--- src/rtl/fb_pkg.sv ---
// Shared framebuffer geometry, RGB565 colour constants and fill-engine state encoding.
package fb_pkg;

    localparam int unsigned H_RES  = 320;
    localparam int unsigned V_RES  = 240;
    localparam int unsigned ADDR_W = 17;
    localparam int unsigned DATA_W = 16;

    localparam logic [DATA_W-1:0] BLACK = 16'h0000;
    localparam logic [DATA_W-1:0] RED   = 16'hF800;
    localparam logic [DATA_W-1:0] GREEN = 16'h07E0;
    localparam logic [DATA_W-1:0] BLUE  = 16'h001F;
    localparam logic [DATA_W-1:0] WHITE = 16'hFFFF;

    typedef enum logic [1:0] {
        IDLE   = 2'd0,
        SETUP  = 2'd1,
        WRITE  = 2'd2,
        FINISH = 2'd3
    } state_e;

endpackage

--- src/rtl/fb_rect_clip.sv ---
// Combinational clip of a rectangle to the screen plus the first row's base address.
module fb_rect_clip
    import fb_pkg::*;
(
    input  logic [9:0]        x,
    input  logic [8:0]        y,
    input  logic [9:0]        w,
    input  logic [8:0]        h,
    output logic [10:0]       x_end,
    output logic [9:0]        y_end,
    output logic [ADDR_W-1:0] row_base,
    output logic              empty
);

    localparam logic [10:0]       H_LIM = 11'(H_RES);
    localparam logic [9:0]        V_LIM = 10'(V_RES);
    localparam logic [ADDR_W-1:0] H_ROW = ADDR_W'(H_RES);

    logic [10:0] x_sum;
    logic [9:0]  y_sum;

    // Sums are one bit wider than the operands so the clip compare never wraps.
    always_comb begin
        x_sum    = {1'b0, x} + {1'b0, w};
        y_sum    = {1'b0, y} + {1'b0, h};
        x_end    = (x_sum > H_LIM) ? H_LIM : x_sum;
        y_end    = (y_sum > V_LIM) ? V_LIM : y_sum;
        row_base = ADDR_W'(y) * H_ROW;
        empty    = (w == '0) || (h == '0) || ({1'b0, x} >= H_LIM) || ({1'b0, y} >= V_LIM);
    end

endmodule

--- src/rtl/fb_rect_fill.sv ---
// Rectangle fill engine: one command per handshake, clipped raster-order Avalon-MM pixel writes.
module fb_rect_fill
    import fb_pkg::*;
(
    input  logic              clock,
    input  logic              reset,
    input  logic              cmd_valid,
    output logic              cmd_ready,
    input  logic [9:0]        cmd_x,
    input  logic [8:0]        cmd_y,
    input  logic [9:0]        cmd_w,
    input  logic [8:0]        cmd_h,
    input  logic [15:0]       cmd_color,
    output logic [ADDR_W-1:0] avm_address,
    output logic [DATA_W-1:0] avm_writedata,
    output logic              avm_write,
    output logic              avm_chipselect,
    input  logic              avm_waitrequest,
    output logic              busy,
    output logic              done
);

    localparam logic [ADDR_W-1:0] H_ROW = ADDR_W'(H_RES);

    state_e              state;
    logic [9:0]          lx;
    logic [8:0]          ly;
    logic [9:0]          lw;
    logic [8:0]          lh;
    logic [DATA_W-1:0]   color;

    logic [10:0]         x_end;
    logic [9:0]          y_end;
    logic [9:0]          cur_x;
    logic [8:0]          cur_y;
    logic [ADDR_W-1:0]   row_base;

    logic [10:0]         clip_x_end;
    logic [9:0]          clip_y_end;
    logic [ADDR_W-1:0]   clip_row_base;
    logic                clip_empty;

    logic                accept;
    logic                last_col;
    logic                last_row;

    fb_rect_clip u_clip (
        .x        (lx),
        .y        (ly),
        .w        (lw),
        .h        (lh),
        .x_end    (clip_x_end),
        .y_end    (clip_y_end),
        .row_base (clip_row_base),
        .empty    (clip_empty)
    );

    always_comb begin
        cmd_ready      = (state == IDLE);
        busy           = (state != IDLE);
        done           = (state == FINISH);
        avm_write      = (state == WRITE);
        avm_chipselect = avm_write;
        avm_writedata  = color;
        avm_address    = row_base + ADDR_W'(cur_x);
        accept         = avm_write && !avm_waitrequest;
        last_col       = (({1'b0, cur_x} + 11'd1) == x_end);
        last_row       = (({1'b0, cur_y} + 10'd1) == y_end);
    end

    always_ff @(posedge clock) begin
        if (reset) begin
            state    <= IDLE;
            lx       <= '0;
            ly       <= '0;
            lw       <= '0;
            lh       <= '0;
            color    <= '0;
            x_end    <= '0;
            y_end    <= '0;
            cur_x    <= '0;
            cur_y    <= '0;
            row_base <= '0;
        end else begin
            case (state)
                IDLE: begin
                    if (cmd_valid) begin
                        lx    <= cmd_x;
                        ly    <= cmd_y;
                        lw    <= cmd_w;
                        lh    <= cmd_h;
                        color <= cmd_color;
                        state <= SETUP;
                    end
                end
                SETUP: begin
                    x_end    <= clip_x_end;
                    y_end    <= clip_y_end;
                    row_base <= clip_row_base;
                    cur_x    <= lx;
                    cur_y    <= ly;
                    state    <= clip_empty ? FINISH : WRITE;
                end
                WRITE: begin
                    // Row wrap steps the base by one stride; no multiply inside the loop.
                    if (accept) begin
                        if (last_col) begin
                            cur_x    <= lx;
                            cur_y    <= cur_y + 9'd1;
                            row_base <= row_base + H_ROW;
                            if (last_row) begin
                                state <= FINISH;
                            end
                        end else begin
                            cur_x <= cur_x + 10'd1;
                        end
                    end
                end
                FINISH: begin
                    state <= IDLE;
                end
                default: begin
                    state <= IDLE;
                end
            endcase
        end
    end

endmodule

--- config.mk ---
export PLATFORM = ihp-sg13g2
export DESIGN_NAME = fb_rect_fill
export DESIGN_NICKNAME = d
export VERILOG_FILES = /design/src/rtl/fb_pkg.sv /design/src/rtl/fb_rect_clip.sv /design/src/rtl/fb_rect_fill.sv
export SDC_FILE = /design/constraint.sdc
export NUM_CORES = 1
export LEC_CHECK = 0
export ABC_AREA = 1
export BUFFER_PORTS_ARGS = -buffer_cell sg13g2_buf_4
export CAP_MARGIN = 20
export CORE_UTILIZATION = 45
export DETAILED_ROUTE_END_ITERATION = 6
export GPL_ROUTABILITY_DRIVEN = 1
export HOLD_SLACK_MARGIN = 0.05
export SYNTH_ARGS = -nofsm -noshare
export SYNTH_HDL_FRONTEND = slang
export SYNTH_HIERARCHICAL = 1
export SYNTH_SLANG_ARGS = --single-unit
--- constraint.sdc ---
create_clock -name clock -period 2.3 [get_ports clock]
set_clock_uncertainty 0.15 [all_clocks]
set_input_delay 0.115 -clock clock [delete_from_list [all_inputs] [get_ports clock]]
set_output_delay 0.115 -clock clock [all_outputs]
set_load 0.01 [all_outputs]
==> results by group, run 1 <==
GRT
  • Grt ovf: 0
  • GRT Overall Usage: 0.0852
  • Largest net degree at the start of global routing: 17
  • First-pass GRT wire length: 44400 µm
  • Initial antenna violation count: 0
  • Vias in the first global route: 7443

Timing
  • Pins Over Slew Limit: 0
  • Slew headroom: 0.884
  • Final period utilization: 1.04
  • Final worst slack: -84.1 ps
  • Final setup viols: 1
  • Final Critical Period: between 2000 and 2500 ps
  • Worst Tran Pin Value: 290 ps
  • RSZ-0062 raised after global routing: true
  • Fmax: between 400 and 500 MHz
  • Max-fanout violation count: 1
  • Hold Fails Final Rpt: 0

Critical path
  • Critical path peak fanout: 6
  • Type of origin of the critical path: flop
  • Cells on worst reg2reg path: 16
  • R2r startpoint: cur_x[1]$_SDFFE_PP0P_
  • Worst setup path start: cur_x[1]$_SDFFE_PP0P_
  • Critical Path RT: 2040 ps
  • FF-to-FF End: cur_y[2]$_SDFFE_PP0P_
  • Setup CP Type: reg2out
  • CP Capture Point: avm_address[2]
  • Worst EP arrival: 2120 ps
  • Worst Setup End Kind: output port
  • Reg-to-reg slack, setup: 220 ps

Pwr
  • PD cells: 557 nW/µm²
  • IR drop worst, VDD: 11000 µV
  • Net Switching: 3220 µW
  • Switching share of total power: 0.307
  • Leakage: about 0.79 µW
  • Power Internal: 7260 µW
  • Comb power frac: 0.342
  • Clk network pwr share: 0.276
  • Sequential share of power: 0.382
  • Total power: around 10000 µW

Yosys
  • Synth warn: 4
  • Most common cell in the netlist: inv_1
  • Area contributors post-synth: dfrbpq_1 41%, a21oi_1 8.0%, nand2_1 7.4%
  • Synth top cells by count: 141 x inv_1, 139 x nand2_1, 120 x a21oi_1
  • Sequential fraction of the synthesis area: 0.406
  • Syn_area_per_cell: 13.4 µm²
  • Netlist Area Pre-Place: 13600 µm²
  • Share of the synthesized area in the top cell type: 0.406
  • Yosys top cell by area: dfrbpq_1
  • Post-synth top flop: dfrbpq_1
  • Mapped Cells: 1020
  • Seq cells post-synth: 113
  • Post-synth cell types: 29

Detailed routing
  • Via total after detailed routing: 7139
  • Drt drc: 0
  • Antenna Violating Nets Remaining: 0
  • DRT iter0 DRCs: 354
  • TritonRoute pass-1 iters: 5
  • Routed wire per std cell: 19.5 µm
  • Final WL: 27500 µm
  • Vias per cell: 5.06

CTS
  • Sink Count: 113
  • Skew-Pair Late Insertion Delay: approximately 370 ps
  • Root Driver: buf_8
  • Reg clk slew, reported paths: 20 ps
  • Max clock buf depth: 3
  • H-tree depth: 5
  • CTS tree: built
  • TritonCTS buffer count: 49

Layout
  • Area Growth Syn to Fin: 38.0%
  • Fin nets: 1457
  • Antenna Cells: 0
  • Fraction of layout cells with a size suffix above 1: 0.181

Job
  • Maxcap violations: 0

Placement
  • Post-DP HPWL: about 20000 µm
  • Gpl congestion: 0.554
  • Setup WS pre-CTS: 98.8 ps
  • Port bufs: 95

Floorplanning
  • DIE AREA: 43700 µm²
  • Tap cells: 0
  • Die Ht: 209 µm
  • I/O pins: 96
  • Core area: ~30000 µm²
  • Die width: 209 µm
  • FP Rows: 45
  • Initial Util: 0.461

Status
  • Status: finished, violations left
  • Violated checks: max-fanout violations, negative setup slack

Worst hold path
  • Min-delay worst type: reg2reg
[power by group through the flow]
stage	Sequential [µW]	Combinational (µW)	Clock, µW
global route	4080	4050	3030
finish	4000	3590	2890
global placement	4020	3350	0
detailed placement	4030	3390	0
CTS	4020	3540	2920
floorplan	3880	2570	0
[worst max-delay path, cell delays in order, from the launching register on]
cell and delay (ps):
dfrbpq_2 200, nor2_1 50, o21ai_1 160, buf_1 110, buf_1 70, buf_1 70
buf_1 70, buf_1 70, buf_1 70, buf_1 70, buf_1 70, buf_1 60
buf_1 60, buf_1 70, buf_1 80, buf_1 70, buf_1 60, buf_1 60
buf_1 70, xnor2_1 90, buf_4 110
[how the worst min path moves through the flow]
stage	startpoint	endpoint	slack [ps]	cells past startpoint
floorplan	cmd_color[10]	avm_writedata[10]$_SDFFE_PP0P_	110	2
global placement	avm_writedata[8]$_SDFFE_PP0P_	avm_writedata[8]$_SDFFE_PP0P_	130	2
detailed placement	avm_writedata[14]$_SDFFE_PP0P_	avm_writedata[14]$_SDFFE_PP0P_	130	2
CTS	cmd_valid	avm_writedata[1]$_SDFFE_PP0P_	50	4
global route	avm_writedata[0]$_SDFFE_PP0P_	avm_writedata[0]$_SDFFE_PP0P_	150	2
finish	avm_writedata[8]$_SDFFE_PP0P_	avm_writedata[8]$_SDFFE_PP0P_	140	2
[sequential cells by signal, indices dropped and copies added (netlist names)]
name / flops
row_base: 17
avm_writedata: 16
x_end: 11
cur_x: 10
lw: 10
lx: 10
y_end: 10
cur_y: 9
lh: 9
ly: 9
state: 2
[stage by stage]
stage / std cells / utilization / TNS (ps) / cell area (µm²) / hold slack (ps)
global placement: 1237 / 0.534 / 0 / 15800 / 130
floorplan: 1141 / - / 0 / 14500 / 106
finish: 1412 / 0.636 / -84.1 / 18800 / 139
detailed placement: 1237 / 0.534 / 0 / 15800 / 131
global route: 1412 / 0.636 / -1680 / 18800 / 153
CTS: 1381 / 0.628 / 0 / 18600 / 51.2
[repair_timing]
| item | CTS | global route |
|---|---|---|
| setup buffers | 14 | 36 |
| hold buffers | 66 | 1 |
| hold endpoints to repair | 64 | 1 |
| setup endpoints to repair | 6 | 28 |
| pin swaps | 6 | 12 |
| gates resized for setup | 5 | 8 |
[per-layer routing]
metal	part of all wire	vias up	routed length, µm	GRT usage
Metal1	-	3985	-	-
Metal2	0.52	3052	14300	0.206
Metal3	0.45	102	12400	0.140
Metal4	0.032	0	867	0.00221
Metal5	0	-	0	0
[logic make-up after synthesis]
logic type,Yosys count,synth area share
AND/OR/NAND/NOR,373,0.235
AO/OA/AOI/OAI,243,0.170
buffers and inverters,206,0.0998
flip-flops,113,0.406
XOR/XNOR,83,0.0884
other,2,0.00106
[cell type report]
cell class | instances | area, µm²
Tie cell | 123 | 893
Sequential cell | 113 | 5540
Multi-Input combinational cell | 699 | 6740
Clock inverter | 15 | 81.6
Fill cell | 1594 | 10700
Clock buffer | 49 | 1500
Inverter | 144 | 793
Timing Repair Buffer | 269 | 3250
[cell usage in the layout (no fill, tap or decap), types with 4 or more instances in the layout]
cell type,instances
nor4_1,5
nand2_2,64
nand2_1,134
nand3_1,42
a21oi_2,19
nor2_2,12
buf_4,95
nor2_1,57
buf_8,33
xor2_1,35
o21ai_1,102
xnor2_1,48
dlygate4sd3_1,66
buf_16,16
dfrbpq_2,4
nand2b_1,14
a21oi_1,120
inv_1,156
nand4_1,11
dfrbpq_1,109
nor2b_1,12
nor3_1,17
tielo,10
tiehi,113
buf_1,101
buf_2,7
(Power assumes the default switching activity.)
==> inputs of run 2 (changes only) <==
==> constraint.sdc (replaced) <==
create_clock -name clock -period 2.5 [get_ports clock]
set_clock_uncertainty 0.15 [all_clocks]
set_input_delay 0.125 -clock clock [delete_from_list [all_inputs] [get_ports clock]]
set_output_delay 0.125 -clock clock [all_outputs]
set_load 0.01 [all_outputs]
==> results by group, run 2 (synthesis results as in run 1) <==
Timing
  • Setup_tns: 0 ps
  • Final setup viols: 0
  • WHS: 62.5 ps
  • Final period utilization: 0.914
  • Slew headroom: 0.893
  • Worst Tran Pin Value: 269 ps
  • Final Critical Period: 2290 ps
  • Hold Fails Final Rpt: 0
  • Fmax: around 440 MHz
  • Max-fanout violation count: 1
  • Pins Over Slew Limit: 0

Detailed routing
  • Vias per cell: ~5.1
  • Via total after detailed routing: 6918
  • DRT iter0 DRCs: ~260
  • Routed wire per std cell: 19.6 µm
  • TritonRoute pass-1 iters: 4
  • Final WL: 26700 µm
  • Drt drc: 0
  • Antenna Violating Nets Remaining: 0

Placement
  • Dpl cell area: 15800 µm²
  • Post-DP HPWL: approximately 20000 µm
  • Gpl congestion: 0.555
  • Port bufs: 95

CTS
  • Reg clk slew, reported paths: approximately 20 ps
  • TritonCTS buffer count: 49
  • Sink Count: 113
  • H-tree depth: 5
  • CTS tree: built
  • Skew-Pair Late Insertion Delay: 370 ps
  • Root Driver: buf_8
  • Max clock buf depth: 3

Layout
  • Finished Core Util: 0.623
  • Commonest cells after routing, fill and taps aside: 156 x inv_1, 134 x nand2_1, 120 x a21oi_1
  • Area Growth Syn to Fin: 35.0%
  • Storage cell area: about 5500 µm²
  • Commonest non-fill, non-tap cell in the layout: inv_1
  • Fin nets: 1410
  • Final instance area: 18400 µm²
  • Fraction of layout cells with a size suffix above 1: 0.182
  • Area of the multi-input gates: 6740 µm²
  • Layout fillers: between 1500 and 2000
  • Antenna Cells: 0
  • Max FFs per register: 17
  • Largest register by flop count: row_base

GRT
  • Grt ovf: 0
  • Initial antenna violation count: 0
  • GRT Overall Usage: 0.0827
  • Vias in the first global route: 7141
  • Largest net degree at the start of global routing: 17
  • First-pass GRT wire length: between 40000 and 50000 µm

Floorplanning
  • FP Rows: 45
  • Die Ht: around 210 µm
  • Initial Util: 0.461
  • DIE AREA: 43700 µm²
  • Core area: just under 30000 µm²
  • I/O pins: 96
  • Tap cells: 0
  • Die width: 209 µm

Critical path
  • Type of origin of the critical path: flop
  • Critical Path RT: 2230 ps
  • Critical path peak fanout: 5
  • Worst EP arrival: 2010 ps
  • Setup CP Type: reg2out
  • Worst Setup End Kind: output port

Job
  • Maxcap violations: 0

Status
  • Status: finished, violations left
  • Violated checks: max-fanout violations

Pwr
  • IR drop worst, VDD: ~13000 µV
  • Leakage: 0.828 µW
  • PD cells: approximately 520 nW/µm²

Worst hold path
  • Min-delay worst type: in2reg
==> run 2: final timing paths <==
path | start | endpoint | slack, ps | cells after the start
max reg2reg | cur_x[2]$_SDFFE_PP0P_ | state[0]$_SDFFE_PP0P_ | 300 | 14
max | cur_x[0]$_SDFFE_PP0P_ | avm_address[15] | 210 | 16
min reg2reg | avm_writedata[1]$_SDFFE_PP0P_ | avm_writedata[1]$_SDFFE_PP0P_ | 140 | 2
min | cmd_valid | ly[8]$_SDFFE_PP0P_ | 60 | 4
==> run 2: repair_timing <==
| item | in CTS | in global routing |
|---|---|---|
| pin swaps | 0 | 8 |
| endpoints found under the hold margin | 67 | 0 |
| setup buffers | 0 | 5 |
| hold buffers | 59 | 0 |
| gates resized for setup | 1 | 9 |
| setup endpoints to repair | 4 | 7 |
==> run 2: report_power, final <==
| group | switching [µW] | internal (µW) | total (µW) |
|---|---|---|---|
| sequential | 378 | 3320 | 3690 |
| clock | 764 | 1910 | 2680 |
| combinational | 1810 | 1390 | 3200 |
==> run 2: layer usage <==
| metal | vias to the layer above | routed length (µm) | GRT usage |
|---|---|---|---|
| Metal1 | 3897 | - | - |
| Metal2 | 2940 | 14100 | 0.202 |
| Metal3 | 81 | 12200 | 0.135 |
| Metal4 | 0 | 456 | 0.000602 |
| Metal5 | - | 0 | 0 |
==> run 2: final cells by class <==
type,count,share of cell area
Clock buffer,49,0.0817
Tie cell,123,0.0485
Timing Repair Buffer,222,0.155
Sequential cell,113,0.301
Inverter,144,0.0431
Multi-Input combinational cell,699,0.366
Clock inverter,15,0.00444
==> run 2: metrics by stage <==
| stage | power [µW] | setup slack, ps | cells |
|---|---|---|---|
| floorplan | 5930 | 702 | 1141 |
| global placement | 6770 | 353 | 1237 |
| detailed placement | 6810 | 295 | 1237 |
| CTS | 9590 | 20.3 | 1360 |
| global route | 10200 | -3.84 | 1365 |
| finish | 9570 | 214 | 1365 |
==> run 2: worst max-delay path, cell delays in order (launching register included) <==
cell	delay, ps
dfrbpq_2	190
buf_8	70
nand2_2	60
o21ai_1	160
nand2_2	90
nand2b_1	50
nand2_2	60
o21ai_1	130
nand3_1	130
nand2_1	70
nand3_1	110
nand2_2	100
nand2_2	70
nor2_2	110
nand3_1	100
nand2_1	50
buf_4	90
==> inputs of run 3 (changes only) <==
--- a/config.mk
+++ b/config.mk
@@ -5,13 +5,16 @@
 export SDC_FILE = /design/constraint.sdc
 export NUM_CORES = 1
 export LEC_CHECK = 0
-export ABC_AREA = 1
 export BUFFER_PORTS_ARGS = -buffer_cell sg13g2_buf_4
 export CAP_MARGIN = 20
+export CELL_PAD_IN_SITES_DETAIL_PLACEMENT = 1
+export CELL_PAD_IN_SITES_GLOBAL_PLACEMENT = 1
 export CORE_UTILIZATION = 45
+export CTS_CLUSTER_SIZE = 8
 export DETAILED_ROUTE_END_ITERATION = 6
 export GPL_ROUTABILITY_DRIVEN = 1
 export HOLD_SLACK_MARGIN = 0.05
+export PLACE_DENSITY_LB_ADDON = 0.1
 export SYNTH_ARGS = -nofsm -noshare
 export SYNTH_HDL_FRONTEND = slang
 export SYNTH_HIERARCHICAL = 1
==> results by group, run 3 <==
Status
  • Status: finished, violations left
  • Violated checks: max-fanout violations

Floorplanning
  • Die Ht: 215 µm
  • DIE AREA: 46100 µm²
  • FP Rows: 47
  • Core area: 31800 µm²
  • Tap cells: 0
  • I/O pins: 96
  • Initial Util: 0.456
  • Die width: roughly 210 µm

CTS
  • TritonCTS buffer count: 49
  • Reg clk slew, reported paths: roughly 20 ps
  • Root Driver: buf_8
  • Sink Count: approximately 110
  • Max clock buf depth: 3
  • Skew-Pair Late Insertion Delay: 370 ps
  • H-tree depth: 5
  • CTS tree: built

Critical path
  • Worst EP arrival: 2070 ps
  • Worst setup path start: cur_x[1]$_SDFFE_PP0P_
  • CP max-delay cell: a221oi_1
  • Reg-to-reg slack, setup: 160 ps
  • Critical path peak fanout: 8
  • Cells on worst reg2reg path: 10
  • Critical-path cell list: a22oi_1, nor2_2, a221oi_1, a22oi_1, o21ai_1, a21o_2, o21ai_1, buf_2, buf_1, xor2_1, buf_4
  • CP Capture Point: avm_address[12]
  • Worst Setup End Kind: output port
  • Type of origin of the critical path: flop
  • Setup CP Type: reg2out
  • CP max stage delay: 260 ps
  • Critical Path RT: 2230 ps
  • R2r startpoint: cur_x[0]$_SDFFE_PP0P_
  • FF-to-FF End: state[0]$_SDFFE_PP0P_

Yosys
  • Sequential fraction of the synthesis area: 0.381
  • Main combinational cell family by area after synthesis: simple AND/OR/NAND/NOR gates
  • Post-synthesis simple-gate area fraction: 0.249
  • Mapped Cells: 1081
  • Post-synthesis xor/xnor area fraction: 0.0810
  • Mux share of post-synthesis cell area: 0.0150
  • Seq cells post-synth: 113
  • Most common cell in the netlist: nand2_1
  • Area contributors post-synth: dfrbpq_1 38%, nand2_1 11%, a21oi_1 8.7%
  • Netlist Area Pre-Place: 14500 µm²
  • Share of the synthesized area in the top cell type: 0.381
  • Synth warn: 4
  • Compound-gate portion of the synthesized area: 0.193
  • Syn_area_per_cell: approximately 13 µm²
  • Yosys top cell by area: dfrbpq_1
  • Synth top cells by count: 211 x nand2_1, 139 x a21oi_1, 113 x dfrbpq_1
  • Post-synth top flop: dfrbpq_1
  • Post-synth cell types: 36

Layout
  • Largest register by flop count: row_base
  • Max FFs per register: 17
  • Storage cell area: 5540 µm²
  • Fin nets: 1466
  • Commonest non-fill, non-tap cell in the layout: nand2_1
  • Antenna Cells: 0
  • Commonest cells after routing, fill and taps aside: 211 x nand2_1, 139 x a21oi_1, 113 x tiehi
  • Layout fillers: 2218
  • Fraction of layout cells with a size suffix above 1: 0.115
  • Area Growth Syn to Fin: 32.5%
  • Area of the multi-input gates: slightly below 8000 µm²
  • Finished Core Util: 0.605

GRT
  • GRT Overall Usage: 0.108
  • Largest net degree at the start of global routing: 17
  • Initial antenna violation count: 0
  • Vias in the first global route: about 8700
  • Grt ovf: 0
  • First-pass GRT wire length: 57700 µm

Pwr
  • PD cells: between 300 and 400 nW/µm²
  • Leakage: 0.762 µW
  • IR drop worst, VDD: 3850 µV

Timing
  • Final worst slack: 158 ps
  • Pins Over Slew Limit: 0
  • Worst Tran Pin Value: 387 ps
  • Slew headroom: 0.846
  • Hold Fails Final Rpt: 0
  • Final Critical Period: 2340 ps
  • Final setup viols: 0
  • Final period utilization: 0.937
  • Max-fanout violation count: 1
  • Fmax: about 430 MHz

Placement
  • Port bufs: between 90 and 100
  • Setup WS pre-CTS: 205 ps
  • Gpl congestion: 0.555
  • Post-DP HPWL: 25200 µm

Job
  • Maxcap violations: 0

Detailed routing
  • Wire length on Metal4: between 900 and 1000 µm
  • Drt drc: 0
  • Metal3 wire len: 15800 µm
  • Via total after detailed routing: 8293
  • Routed wire per std cell: 25.8 µm
  • TritonRoute pass-1 iters: 5
  • Antenna Violating Nets Remaining: 0
  • Vias per cell: slightly below 6
  • Final WL: 36600 µm
  • DRT iter0 DRCs: 351
  • Metal2 Routed Length: 19800 µm

Worst hold path
  • Min-delay worst type: reg2reg
==> run 3: cell count changes in the layout (fill, tap and decap cells not counted), moves of 12 or more <==
cell and delta:
mux2_1 +12, nand3_1 -13, or2_1 +14, and2_1 +30, buf_1 +27, o21ai_1 -13
nand2_1 +77, a21oi_1 +19, a22oi_1 +26, a221oi_1 +17, a21oi_2 -18, nand2_2 -64
inv_1 -96, nor3_1 +21
==> run 3: cells by family after synthesis <==
| family | Yosys count |
|---|---|
| AOI/OAI and AO/OA | 287 |
| other | 2 |
| DFF | 113 |
| xor gates and xnor gates | 81 |
| muxes | 12 |
| buffers and inverters | 145 |
| and+or+nand+nor | 441 |
==> run 3: layout make-up <==
cell class	instances	area share
tie	123	0.0464
inverter	46	0.0131
sequential	113	0.288
clock buffer	49	0.0782
timing repair buffer	254	0.163
multi-input combinational	821	0.407
clock inverter	15	0.00425
==> run 3: worst min-delay path by stage <==
stage / startpoint / to / slack, ps / cells past startpoint
finish: x_end[3]$_SDFFE_PP0P_ / x_end[3]$_SDFFE_PP0P_ / 150 / 2
global route: cmd_x[5] / lx[5]$_SDFFE_PP0P_ / 140 / 4
CTS: cmd_color[14] / avm_writedata[14]$_SDFFE_PP0P_ / 130 / 4
detailed placement: avm_writedata[14]$_SDFFE_PP0P_ / avm_writedata[14]$_SDFFE_PP0P_ / 140 / 2
global placement: avm_writedata[9]$_SDFFE_PP0P_ / avm_writedata[9]$_SDFFE_PP0P_ / 140 / 2
floorplan: cmd_color[0] / avm_writedata[0]$_SDFFE_PP0P_ / 80 / 2
==> run 3: through the flow <==
step	instances	TNS [ps]	hold slack [ps]	area [µm²]	total power, µW
final	1421	0	154	19200	6390
after floorplan	1202	0	80.8	15400	3300
after global placement	1285	0	140	16500	3580
after CTS	1416	0	132	19200	6370
after detailed placement	1285	0	145	16500	3600
after global routing	1421	-22.8	138	19200	6630
==> run 3: what timing repair did <==
action                     in CTS  in global routing
pin swaps                       2                  5
hold endpoints to repair       79                  0
gates resized for setup         0                  7
hold buffers                   64                  0
setup endpoints to repair       5                  9
setup buffers                   3                  5
==> run 3: metal layers <==
metal	global-route usage	part of all wire	up-vias
Metal1	-	-	4275
Metal2	0.273	0.54	3871
Metal3	0.166	0.43	147
Metal4	0.00202	0.027	0
Metal5	0	0	-
==> run 3: critical path: cells and delay by family, from the launching register on <==
kind / cells / cell delay [ps]
AO/OA/AOI/OAI: 6 / 990
XOR/XNOR: 1 / 110
buffers and inverters: 3 / 310
flip-flops: 1 / 220
AND/OR/NAND/NOR: 1 / 80
==> run 3: power by group <==
| group | internal (µW) | switching (µW) |
|---|---|---|
| Clock | 1910 | 792 |
| Sequential | 2630 | 113 |
| Combinational | 424 | 519 |
| Total | 4960 | 1420 |
